[src/rtl/arc4_pkg.sv]
// Shared ARC4 definitions: key length, S memory depth, byte type, KSA states.
// No logic; types and constants only.
// Imported by the key-scheduling stage.
package arc4_pkg;

  localparam int KEY_BYTES = 3;
  localparam int S_DEPTH   = 256;

  typedef logic [7:0] byte_t;

  typedef enum logic [2:0] {
    IDLE,
    RD_I,
    WT_I,
    RD_J,
    WT_J,
    WR_I,
    WR_J
  } ksa_state_t;

endpackage

[src/rtl/ksa.sv]
// ARC4 key schedule over an identity-preloaded S memory (single-port sync RAM).
// Latency: 6 cycles per iteration, 1536 cycles from accept edge to rdy.
// Backpressure: en is only honoured while rdy=1 (or on the final edge of a run); busy en is dropped.
module ksa
  import arc4_pkg::*;
(
  input  logic        clk,
  input  logic        rst_n,
  input  logic        en,
  output logic        rdy,
  input  logic [23:0] key,
  output logic [7:0]  addr,
  input  logic [7:0]  rddata,
  output logic [7:0]  wrdata,
  output logic        wren
);

  localparam byte_t      LAST_I   = byte_t'(S_DEPTH - 1);
  localparam logic [1:0] LAST_KIX = 2'(KEY_BYTES - 1);

  ksa_state_t  state_q, state_d;
  byte_t       i_q, i_d;
  byte_t       j_q, j_d;
  byte_t       si_q, si_d;
  byte_t       sj_q, sj_d;
  logic [23:0] kreg_q, kreg_d;
  logic [1:0]  kidx_q, kidx_d;
  byte_t       addr_q, addr_d;
  byte_t       wrdata_q, wrdata_d;
  logic        wren_q, wren_d;
  byte_t       key_byte;

  // Key byte for the current i: byte 0 is the most significant key byte.
  always_comb begin
    key_byte = kreg_q[7:0];
    case (kidx_q)
      2'd0:    key_byte = kreg_q[23:16];
      2'd1:    key_byte = kreg_q[15:8];
      default: key_byte = kreg_q[7:0];
    endcase
  end

  // Iteration sequencing plus next-cycle memory port values, so every output is a flop.
  always_comb begin
    state_d  = state_q;
    i_d      = i_q;
    j_d      = j_q;
    si_d     = si_q;
    sj_d     = sj_q;
    kreg_d   = kreg_q;
    kidx_d   = kidx_q;
    addr_d   = addr_q;
    wrdata_d = wrdata_q;
    wren_d   = 1'b0;

    case (state_q)
      IDLE: begin
        if (en) begin
          state_d = RD_I;
          kreg_d  = key;
          i_d     = '0;
          j_d     = '0;
          kidx_d  = '0;
        end
      end
      RD_I: state_d = WT_I;
      WT_I: begin
        si_d    = rddata;
        j_d     = j_q + rddata + key_byte;
        state_d = RD_J;
      end
      RD_J: state_d = WT_J;
      WT_J: begin
        sj_d    = rddata;
        state_d = WR_I;
      end
      WR_I: state_d = WR_J;
      WR_J: begin
        i_d    = i_q + 8'd1;
        kidx_d = (kidx_q == LAST_KIX) ? 2'd0 : kidx_q + 2'd1;
        if (i_q != LAST_I) begin
          state_d = RD_I;
        end else if (en) begin
          // Completion edge doubles as the earliest accept edge for a held en.
          state_d = RD_I;
          kreg_d  = key;
          i_d     = '0;
          j_d     = '0;
          kidx_d  = '0;
        end else begin
          state_d = IDLE;
        end
      end
      default: state_d = IDLE;
    endcase

    // Memory port for the state being entered; addr/wrdata hold elsewhere.
    case (state_d)
      RD_I: addr_d = i_d;
      RD_J: addr_d = j_d;
      WR_I: begin
        addr_d   = i_d;
        wrdata_d = sj_d;
        wren_d   = 1'b1;
      end
      WR_J: begin
        addr_d   = j_d;
        wrdata_d = si_d;
        wren_d   = 1'b1;
      end
      default: ;
    endcase
  end

  // State and datapath registers; reset clears wren at once so no stray write follows.
  always_ff @(posedge clk or negedge rst_n) begin
    if (!rst_n) begin
      state_q  <= IDLE;
      i_q      <= '0;
      j_q      <= '0;
      si_q     <= '0;
      sj_q     <= '0;
      kreg_q   <= '0;
      kidx_q   <= '0;
      addr_q   <= '0;
      wrdata_q <= '0;
      wren_q   <= 1'b0;
    end else begin
      state_q  <= state_d;
      i_q      <= i_d;
      j_q      <= j_d;
      si_q     <= si_d;
      sj_q     <= sj_d;
      kreg_q   <= kreg_d;
      kidx_q   <= kidx_d;
      addr_q   <= addr_d;
      wrdata_q <= wrdata_d;
      wren_q   <= wren_d;
    end
  end

  assign rdy    = (state_q == IDLE);
  assign addr   = addr_q;
  assign wrdata = wrdata_q;
  assign wren   = wren_q;

endmodule

[config.mk]
export PLATFORM = ihp-sg13g2
export DESIGN_NAME = ksa
export DESIGN_NICKNAME = d
export VERILOG_FILES = /design/src/rtl/arc4_pkg.sv /design/src/rtl/ksa.sv
export SDC_FILE = /design/constraint.sdc
export NUM_CORES = 1
export LEC_CHECK = 0
export BUFFER_PORTS_ARGS = -buffer_cell sg13g2_buf_2
export CAP_MARGIN = 25
export CORE_ASPECT_RATIO = 1.1
export CORE_MARGIN = 22
export CORE_UTILIZATION = 55
export CTS_BUF_LIST = sg13g2_buf_2
export CTS_CLUSTER_DIAMETER = 50
export CTS_CLUSTER_SIZE = 6
export DETAILED_ROUTE_END_ITERATION = 10
export GPL_TIMING_DRIVEN = 1
export PLACE_DENSITY = 0.9
export SLEW_MARGIN = 30
export SYNTH_ARGS = -nofsm -noshare
export SYNTH_HDL_FRONTEND = slang
export SYNTH_SLANG_ARGS = --single-unit
[constraint.sdc]
create_clock -name clk -period 2.61 [get_ports clk]
set_input_delay 0.1305 -clock clk [delete_from_list [all_inputs] [get_ports clk]]
set_output_delay 0.1305 -clock clk [all_outputs]
set_load 0.005 [all_outputs]
==> results of run 1 <==
[placed cells by master, fill, tap and decap left out]
| master | instances |
|---|---|
| dfrbpq_1 | 70 |
| buf_2 | 70 |
| nor2_1 | 42 |
| a21oi_1 | 42 |
| mux2_1 | 40 |
| inv_1 | 36 |
| o21ai_1 | 32 |
| nand2_1 | 29 |
| buf_1 | 29 |
| dlygate4sd3_1 | 25 |
| and2_1 | 20 |
| xnor2_1 | 17 |
| a221oi_1 | 14 |
| a21o_1 | 13 |
| nor3_1 | 12 |
| nor2b_1 | 8 |
| xor2_1 | 7 |
| a22oi_1 | 7 |
| nand3_1 | 6 |
| nand2b_1 | 5 |
| or2_1 | 5 |
| nand4_1 | 4 |
| and3_1 | 2 |
| nor2_2 | 2 |
| a21oi_2 | 2 |
| inv_2 | 1 |
| nor3_2 | 1 |
| and4_1 | 1 |
| nand2_2 | 1 |
[sequential cells by signal, indices dropped and copies added (netlist names)]
register and cells:
kreg_q 24, addr 8, i_q 8, j_q 8, si_q 8, wrdata 8
state_q 3, kidx_q 2, wren 1
[logic make-up after synthesis]
kind of cell / after synthesis
and+or+nand+nor: 138
buffers and inverters: 60
xor gates and xnor gates: 24
AOI/OAI and AO/OA: 110
muxes: 40
DFF: 70
[metal layers]
metal   global-route usage (%)  up-vias  wire length (microns)
Metal1                       -     1760                      -
Metal2                    21.8     1598                   7560
Metal3                    11.3      125                   5860
Metal4                  0.0374        2                    698
Metal5                       0        -                     11
[power by group through the flow]
stage,Combinational (mW),Sequential [mW],Clock (mW)
6_report,2.03,2.32,0.384
5_1_grt,2.24,2.36,0.434
4_1_cts,2.02,2.32,0.391
3_5_place_dp,1.98,2.35,0
3_3_place_gp,1.88,2.33,0
2_1_floorplan,1.78,2.27,0
[per-stage QoR]
| step | cells | power, mW |
|---|---|---|
| 2_1_floorplan | 442 | 4.05 |
| 3_3_place_gp | 491 | 4.21 |
| 3_5_place_dp | 491 | 4.33 |
| 4_1_cts | 541 | 4.73 |
| 5_1_grt | 543 | 5.03 |
| 6_report | 543 | 4.74 |
[cell type report]
| type | count | area [sq um] |
|---|---|---|
| clock buffer | 17 | 154 |
| sequential | 70 | 3430 |
| inverter | 27 | 149 |
| clock inverter | 10 | 54.4 |
| fill | 609 | 4510 |
| multi-input combinational | 312 | 3370 |
| timing repair buffer | 107 | 1100 |
[cell usage after synthesis (all sizes together) (6+ instances only)]
cell | instances | area [sq um]
a21o | 13 | 165
nor2b | 8 | 72.6
buf | 33 | 288
nand3 | 6 | 54.4
nor2 | 44 | 327
mux2 | 40 | 726
xor2 | 7 | 102
a21oi | 44 | 410
nand2 | 30 | 221
inv | 27 | 149
and2 | 20 | 181
o21ai | 32 | 290
a22oi | 7 | 75.9
xnor2 | 17 | 247
a221oi | 14 | 203
nor3 | 13 | 125
dfrbpq | 70 | 3430
[tightest hold or removal path: cells and delay by family]
family	cells	cell delay, ns
and+or+nand+nor	2	0.11
buffers and inverters	1	0.08
[how the worst max path moves through the flow]
stage | slack (ns) | startpoint | depth (start not counted) | endpoint
floorplan | 0.62 | kidx_q[0]$_DFFE_PN0P_ | 13 | addr[6]$_DFFE_PN0P_
global placement | 0.46 | kidx_q[0]$_DFFE_PN0P_ | 12 | addr[6]$_DFFE_PN0P_
detailed placement | 0.29 | kidx_q[0]$_DFFE_PN0P_ | 12 | j_q[6]$_DFF_PN0_
CTS | 0.27 | kidx_q[0]$_DFFE_PN0P_ | 12 | j_q[6]$_DFF_PN0_
global route | 0.07 | kidx_q[0]$_DFFE_PN0P_ | 12 | j_q[6]$_DFF_PN0_
finish | 0.23 | kidx_q[0]$_DFFE_PN0P_ | 12 | j_q[6]$_DFF_PN0_
[timing repair]
| item | 4_1_cts | 5_1_grt |
|---|---|---|
| hold buffers | 23 | 2 |
| endpoints found under the hold margin | 23 | 2 |
| gates resized for setup | 0 | 0 |
==> metrics.cfg, run 1 <==
[run_status]
status = complete, but fails checks
failed_checks = max-fanout violations

[sta]
finalSetupTns_ns = 0
grt_setup_unrepaired = no
maxSlewHeadroom_pct = 82.1
drv_fanout = 1
clock_skew_ns = 0.0100
fin_ws_ns = 0.230
hold-worst-slack_ns = 0.0278
hold_violations = 0
period_needed_ns = 2.38
drv_slew = 0
period_share_pct = 91.2
worst_slew_pin_slew_ns = 0.448
setup_viol = 0
fmax_mhz = 420

[worst_setup_path]
timing.rr.end = j_q[6]$_DFF_PN0_
reg2reg_depth = 12
crit_type = reg2reg
rr_startpoint = kidx_q[0]$_DFFE_PN0P_
crit_path_top_delay_cell = dfrbpq_1
worstPathRequired_ns = 2.80
slowest_delay_ns = 0.27
cp_data_arrival_time_ns = 2.57
cp_common_cell = mux2_1
worstSetupStartpointType = register
cp_top_family = multiplexers
crit_chain = buf_1 -> mux2_1 -> mux2_1 -> xnor2_1 -> o21ai_1 -> a21o_1 -> a22oi_1 -> nand3_1 -> mux2_1 -> nand4_1 -> xnor2_1 -> o21ai_1
path_buf_inv = 1
cp_max_fo = 8
reg2reg_slack_ns = 0.23
end_kind = register

[global_route]
grt_pass1_wl_microns = 22600
overflow = 0
grt_pass1_vias = 3447
grtUsageTotal_pct = 7.94
antenna_found_initial = 0
grt_max_degree = 17

[place]
pre_cts_ws_ns = 0.294
port_buffers = 52
place_area_sq_mm = 0.00764
gp_congestion = 0.516
hpwl_microns = 10700

[synthesis]
synth_xor_area_share_pct = 4.81
ys.flop_type = dfrbpq_1
syn_inst = 442
seq_area_frac_synth_pct = 47.4
syn-cell-area_sq_mm = 0.00724
synthSimpleGateAreaFrac_pct = 16.0
yosysWarnings = 1
synthesis.nets = 477
synthMuxAreaShare_pct = 10.0
ys_ff_latch = 70
synth_cell_types = 30
synth_comb_area_leader = simple AND/OR/NAND/NOR gates
syn_avg_cell_area_sq_um = 16.4
synth_compound_area_share_pct = 15.8

[cells_and_area]
n_antenna_cell = 0
area_growth_pct = 14.1
fin_area_sq_mm = 0.00826
drive_gt1_share_pct = 14.2
nets = 570
final_core_util_pct = 64.7

[detailed_routing]
wl_per_cell_microns = 26.0
drcViolationCount = 0
firstDrtPassIters = 5
ant_nets = 0
finalWirelength_microns = 14100
vias = 3485
drt_iter0_drc = 265
viasPerCell = 6.42

[worst_hold_path]
holdPathEnd = state_q[0]$_DFF_PN0_
hold_depth = 3
hold_path_class = in2reg
min-delay-start = en

[pwr]
intPower_mw = 3.18
p_sw_share_pct = 32.9
p_clk_share_pct = 8.1
p_leak_nw = 337
peakVddDrop_v = 0.00648
power.switching_mw = 1.56
p_comb_share_pct = 42.9
p_seq_share_pct = 49.0
powerDensity_mw_per_mm2 = 574

[die]
taps = 0
floorplan.initialDensity_pct = 56.7
die_area_sq_mm = 0.0252
num_rows = 31
fp.coreArea_sq_mm = 0.0128
die_w_microns = 153
io_pins = 53
die_y_microns = 164

[clock_tree]
clkSlewWorstSetupHoldPaths_ns = 0.06
cts_tree = done
cts.sink_count = 70
numCtsBuffers = 17
htreeDepth = 4
cts_root_buf = buf_2
cts_setup_buffers = 0
clk_latency_ns = 0.32
cts_max_path_buffers = 2

[run]
drv_cap = 0

(Power assumes the default switching activity.)
==> run 2, diff against run 1 <==
--- a/config.mk
+++ b/config.mk
@@ -5,7 +5,6 @@
 export SDC_FILE = /design/constraint.sdc
 export NUM_CORES = 1
 export LEC_CHECK = 0
-export BUFFER_PORTS_ARGS = -buffer_cell sg13g2_buf_2
 export CAP_MARGIN = 25
 export CORE_ASPECT_RATIO = 1.1
 export CORE_MARGIN = 22
@@ -14,8 +13,9 @@
 export CTS_CLUSTER_DIAMETER = 50
 export CTS_CLUSTER_SIZE = 6
 export DETAILED_ROUTE_END_ITERATION = 10
+export DONT_BUFFER_PORTS = 1
 export GPL_TIMING_DRIVEN = 1
-export PLACE_DENSITY = 0.9
+export PLACE_DENSITY = 0.85
 export SLEW_MARGIN = 30
 export SYNTH_ARGS = -nofsm -noshare
 export SYNTH_HDL_FRONTEND = slang
==> run 2 against run 1 <==
The run still ends with max-fanout violations unresolved. Clock skew increased by 0.0037 ns. First-iteration DRC count decreased by 22%. Non-clock buffer count decreased by 43. Clock power increased by 2%. Hold slack improved by 0.040 ns. Final cell count decreased by 7.9%. Cell area decreased by 4.0%. Sequential cell count unchanged. Fmax increased by 2.6%. Critical path type unchanged. Largest power group unchanged.
==> metrics.cfg, run 2 (synthesis gave the netlist of run 1 again) <==
[detailed_routing]
wl_per_cell_microns = 27.9  ; was 26.0 microns
vias = 3258  ; was 3,485
ant_nets = 0  ; unchanged
drcViolationCount = 0  ; unchanged
finalWirelength_microns = 13900  ; was 14,100 microns
drt_iter0_drc = 207  ; was 265
viasPerCell = 6.52  ; was 6.42
firstDrtPassIters = 4  ; was 5

[cells_and_area]
largest_reg_flops = 24  ; unchanged
nets = 527  ; was 570
area_growth_pct = 9.57  ; was 14.1%
layout.cells.most_common_list = dfrbpq_1 (70), nor2_1 (42), a21oi_1 (42)  ; was dfrbpq_1 (70), buf_2 (70), nor2_1 (42), a21oi_1 (42), mux2_1 (40)
fillers = 618  ; was 609
regMostFlops = kreg_q  ; unchanged
n_antenna_cell = 0  ; unchanged
drive_gt1_share_pct = 4.80  ; was 14.2%
final_core_util_pct = 62.1  ; was 64.7%
final_common_cell = dfrbpq_1
fin_area_sq_mm = 0.00793  ; was 0.00826 sq mm
fin_cells = 500  ; was 543

[clock_tree]
cts_tree = done  ; unchanged
cts.sink_count = 70  ; unchanged
clk_latency_ns = 0.34  ; was 0.32 ns
clkSlewWorstSetupHoldPaths_ns = 0.06  ; about the same
htreeDepth = 4  ; unchanged
cts_root_buf = buf_2  ; unchanged
cts_max_path_buffers = 2  ; unchanged
numCtsBuffers = 17  ; unchanged

[worst_hold_path]
min-delay-start = en  ; unchanged
hold_path_class = in2reg  ; unchanged
hold_depth = 3  ; unchanged
holdPathEnd = kidx_q[1]$_DFFE_PN0P_  ; was state_q[0]$_DFF_PN0_

[place]
dp_cells = 428  ; was 491
place_area_sq_mm = 0.00709  ; was 0.00764 sq mm
gp_congestion = 0.516  ; about the same
pre_cts_ws_ns = 0.309  ; was 0.294 ns
port_buffers = 0  ; was 52
hpwl_microns = 9600  ; was 10,700 microns

[run_status]
status = complete, but fails checks  ; unchanged
failed_checks = max-fanout violations  ; unchanged

[worst_setup_path]
timing.rr.end = addr[6]$_DFFE_PN0P_  ; was j_q[6]$_DFF_PN0_
end_kind = register  ; unchanged
worstSetupStartpoint = kidx_q[0]$_DFFE_PN0P_  ; unchanged
worstPathRequired_ns = 2.83  ; was 2.80 ns
reg2reg_depth = 12  ; unchanged
worstSetupStartpointType = register  ; unchanged
reg2reg_slack_ns = 0.29  ; was 0.23 ns
cp_data_arrival_time_ns = 2.54  ; was 2.57 ns
crit_type = reg2reg  ; unchanged
rr_startpoint = kidx_q[0]$_DFFE_PN0P_  ; unchanged
cp_max_fo = 8  ; unchanged

[global_route]
grt_pass1_wl_microns = 21200  ; was 22,600 microns
grt_pass1_vias = 3182  ; was 3,447
overflow = 0  ; unchanged
antenna_found_initial = 0  ; unchanged
grtUsageTotal_pct = 7.57  ; was 7.94%
grt_max_degree = 71  ; was 17

[die]
floorplan.initialDensity_pct = 56.7  ; unchanged
io_pins = 53  ; unchanged
taps = 0  ; unchanged
die_y_microns = 164  ; unchanged
die_area_sq_mm = 0.0252  ; unchanged
num_rows = 31  ; unchanged
die_w_microns = 153  ; unchanged
fp.coreArea_sq_mm = 0.0128  ; unchanged

[sta]
period_needed_ns = 2.32  ; was 2.38 ns
finalSetupTns_ns = 0  ; unchanged
drv_slew = 0  ; unchanged
fmax_mhz = 431  ; was 420 MHz
setup_viol = 0  ; unchanged
worst_slew_pin_slew_ns = 0.475  ; was 0.448 ns
period_share_pct = 88.9  ; was 91.2%
drv_fanout = 1  ; unchanged
hold-worst-slack_ns = 0.0676  ; was 0.0278 ns
maxSlewHeadroom_pct = 81.1  ; was 82.1%
fin_ws_ns = 0.290  ; was 0.230 ns
hold_violations = 0  ; unchanged
clock_skew_ns = 0.0137  ; was 0.0100 ns
grt_setup_unrepaired = no  ; unchanged

[pwr]
total_power_mw = 4.85  ; was 4.74 mW
peakVddDrop_v = 0.0133  ; was 0.00648 V
p_leak_nw = 355  ; was 337 nW
powerDensity_mw_per_mm2 = 611  ; was 574 mW/mm^2

[run]
drv_cap = 0  ; unchanged

-- run 2: changes by cell type in the layout (fill, tap and decap cells not counted) --
cell           previous run  this run
buf_2                    70        17
buf_1                    29        30
dlygate4sd3_1            25        34
-- run 2: worst max path at each step --
| stage | end |
|---|---|
| global placement | addr[7]$_DFFE_PN0P_ |
| finish | addr[6]$_DFFE_PN0P_ |
| global route | addr[6]$_DFFE_PN0P_ |
| CTS | addr[6]$_DFFE_PN0P_ |
| detailed placement | addr[6]$_DFFE_PN0P_ |
| floorplan | addr[6]$_DFFE_PN0P_ |
-- run 2: final cells by class --
class | instances | area [sq um] | share of cell area, %
inverters | 27 | 149 | 1.88
flip-flops and latches | 70 | 3430 | 43.2
multi-input cells | 312 | 3370 | 42.5
clock inverters | 10 | 54.4 | 0.686
repair buffers | 64 | 773 | 9.74
clock buffers | 17 | 154 | 1.94
-- run 2: worst max-delay path: stages (launching register included) --
cell and delay (ns):
dfrbpq_1 0.27, buf_1 0.20, mux2_1 0.20, mux2_1 0.15
xnor2_1 0.20, o21ai_1 0.09, a21o_1 0.13, a22oi_1 0.21
nand3_1 0.19, mux2_1 0.17, nand4_1 0.16, mux2_1 0.18
a21oi_2 0.06
-- run 2: metal layers --
| metal | global-route usage [%] | part of all wire [%] | wire [microns] |
|---|---|---|---|
| Metal3 | 11.1 | 43 | 5930 |
| Metal5 | 0 | 0.043 | 6 |
| Metal2 | 20.4 | 54 | 7580 |
| Metal4 | 0 | 3.1 | 431 |
-- run 2: power by group --
part           internal (mW)  total [mW]  switching (mW)
clock network          0.138       0.390           0.251
logic                  0.946        2.11            1.17
registers               2.12        2.35           0.235
-- run 2: timing repair --
item,in CTS,in global routing
resized for setup,0,0
endpoints found under the hold margin,111,0
setup buffers,0,0
hold buffers,34,0
==> run 3, diff against run 2 <==
--- a/config.mk
+++ b/config.mk
@@ -14,7 +14,6 @@
 export CTS_CLUSTER_SIZE = 6
 export DETAILED_ROUTE_END_ITERATION = 10
 export DONT_BUFFER_PORTS = 1
-export GPL_TIMING_DRIVEN = 1
 export PLACE_DENSITY = 0.85
 export SLEW_MARGIN = 30
 export SYNTH_ARGS = -nofsm -noshare
==> constraint.sdc (replaced) <==
create_clock -name clk -period 2.5 [get_ports clk]
set_input_delay 0.125 -clock clk [delete_from_list [all_inputs] [get_ports clk]]
set_output_delay 0.125 -clock clk [all_outputs]
set_load 0.005 [all_outputs]
==> run 3 against run 2 <==
The run still ends with max-fanout violations unresolved. Clock power increased by 3%. Die area unchanged. Worst setup slack got worse by 0.029 ns. Sequential share of layout area about the same.
==> metrics.cfg, run 3 (synthesis gave the netlist of run 1 again) <==
[worst_setup_path]
cp_max_fo = 7  ; was 8
cp_data_arrival_time_ns = 2.42  ; was 2.54 ns
crit_type = reg2reg  ; unchanged
worstPathRequired_ns = 2.68  ; was 2.83 ns
end_kind = register  ; unchanged
worstSetupStartpointType = register  ; unchanged
rr_startpoint = kidx_q[0]$_DFFE_PN0P_  ; unchanged
worstSetupStartpoint = kidx_q[0]$_DFFE_PN0P_  ; unchanged

[sta]
drv_slew = 0  ; unchanged
period_needed_ns = 2.24  ; was 2.32 ns
drv_fanout = 1  ; unchanged
setup_viol = 0  ; unchanged
period_share_pct = 89.5  ; was 88.9%
grt_setup_unrepaired = no  ; unchanged
hold_violations = 0  ; unchanged
worst_slew_pin_slew_ns = 0.452  ; was 0.475 ns
fin_ws_ns = 0.262  ; was 0.290 ns
fmax_mhz = 447  ; was 431 MHz
finalSetupTns_ns = 0  ; unchanged
maxSlewHeadroom_pct = 82.0  ; was 81.1%
clock_skew_ns = 0.00980  ; was 0.0137 ns

[worst_hold_path]
min-delay-start = en  ; unchanged
hold_path_class = in2reg  ; unchanged

[pwr]
total_power_mw = 5.04  ; was 4.85 mW
p_leak_nw = 358  ; was 355 nW
powerDensity_mw_per_mm2 = 634  ; was 611 mW/mm^2
peakVddDrop_v = 0.0193  ; was 0.0133 V

[clock_tree]
cts_tree = done  ; unchanged
postCtsResizedCells = 0  ; unchanged
numCtsBuffers = 17  ; unchanged
clk_latency_ns = 0.33  ; was 0.34 ns
clkSlewWorstSetupHoldPaths_ns = 0.06  ; about the same
postCtsHoldBufs = 34  ; unchanged
cts_max_path_buffers = 2  ; unchanged
htreeDepth = 4  ; unchanged
cts_root_buf = buf_2  ; unchanged
cts.sink_count = 70  ; unchanged
cts_setup_buffers = 0  ; unchanged

[detailed_routing]
wl_per_cell_microns = 27.4  ; was 27.9 microns
vias = 3285  ; was 3,258
finalWirelength_microns = 13700  ; was 13,900 microns
drcViolationCount = 0  ; unchanged
firstDrtPassIters = 4  ; unchanged
ant_nets = 0  ; unchanged
viasPerCell = 6.57  ; was 6.52
drt_iter0_drc = 237  ; was 207

[place]
pre_cts_ws_ns = 0.294  ; was 0.309 ns
gp_congestion = 0.521  ; was 0.516
hpwl_microns = 9440  ; was 9600 microns
port_buffers = 0  ; unchanged
dp_cells = 428  ; unchanged

[cells_and_area]
fin_cells = 500  ; unchanged
drive_gt1_share_pct = 5.20  ; was 4.80%
regMostFlops = kreg_q  ; unchanged
final_common_cell = dfrbpq_1  ; unchanged
final_core_util_pct = 62.2  ; was 62.1%
layout.cells.most_common_list = dfrbpq_1 (70), nor2_1 (42), a21oi_1 (42)  ; unchanged
n_antenna_cell = 0  ; unchanged
fillers = 605  ; was 618
largest_reg_flops = 24  ; unchanged
area_growth_pct = 9.62  ; was 9.57%
nets = 527  ; unchanged

[global_route]
grt_max_degree = 71  ; unchanged
antenna_found_initial = 0  ; unchanged
overflow = 0  ; unchanged
grtUsageTotal_pct = 7.51  ; was 7.57%
grt_pass1_vias = 3164  ; was 3,182
grt_pass1_wl_microns = 21000  ; was 21,200 microns

[die]
floorplan.initialDensity_pct = 56.7  ; unchanged
die_w_microns = 153  ; unchanged
die_y_microns = 164  ; unchanged
die_area_sq_mm = 0.0252  ; unchanged
io_pins = 53  ; unchanged
taps = 0  ; unchanged
num_rows = 31  ; unchanged
fp.coreArea_sq_mm = 0.0128  ; unchanged

[run_status]
failed_checks = max-fanout violations  ; unchanged
status = complete, but fails checks  ; unchanged

[run]
drv_cap = 0  ; unchanged

run 3: path summary, 6_finish.rpt:
check / slack, ns / end / cells after the start
hold reg to reg: 0.30 / si_q[3]$_DFF_PN0_ / 2
setup / recovery: 0.26 / addr[4]$_DFFE_PN0P_ / 11
max in group asynchronous: 1.25 / i_q[4]$_DFF_PN0_ / 5
hold / removal: 0.05 / kidx_q[1]$_DFFE_PN0P_ / 3
setup reg to reg: 0.26 / addr[4]$_DFFE_PN0P_ / 11
min in group asynchronous: 0.62 / wren$_DFF_PN0_ / 3
run 3: cell type report:
cell class | instances | area [sq um] | area share (%)
timing repair buffer | 64 | 777 | 9.78
sequential | 70 | 3430 | 43.2
clock inverter | 10 | 54.4 | 0.686
inverter | 27 | 149 | 1.87
multi-input combinational | 312 | 3370 | 42.5
clock buffer | 17 | 154 | 1.94
run 3: power breakdown:
part           total (mW)  internal (mW)  switching, mW
registers            2.45           2.21          0.238
clock network       0.401          0.144          0.257
logic                2.19          0.989           1.20
run 3: critical path, stage by stage, from the launching register on:
cell      delay (ns)
dfrbpq_1        0.28
mux2_1          0.21
a221oi_1        0.23
nor3_1          0.11
a221oi_1        0.31
nand2_2         0.18
a21o_1          0.14
a221oi_1        0.15
o21ai_1         0.10
xnor2_1         0.11
a21oi_1         0.12
a221oi_1        0.16
run 3: routing by layer:
metal / part of all wire, % / vias to the layer above / track usage (%) / wire length (microns)
Metal1: - / 1673 / - / -
Metal2: 54 / 1514 / 19.8 / 7330
Metal3: 43 / 94 / 11.3 / 5890
Metal4: 3.1 / 4 / 0 / 429
Metal5: 0.20 / - / 0 / 27
run 3: stage by stage:
step / area (sq um) / hold WS, ns
finish: 7940 / 0.0461
global placement: 7090 / 0.256
floorplan: 7240 / 0.222
CTS: 7860 / 0.0330
detailed placement: 7090 / 0.255
global route: 7940 / 0.00660
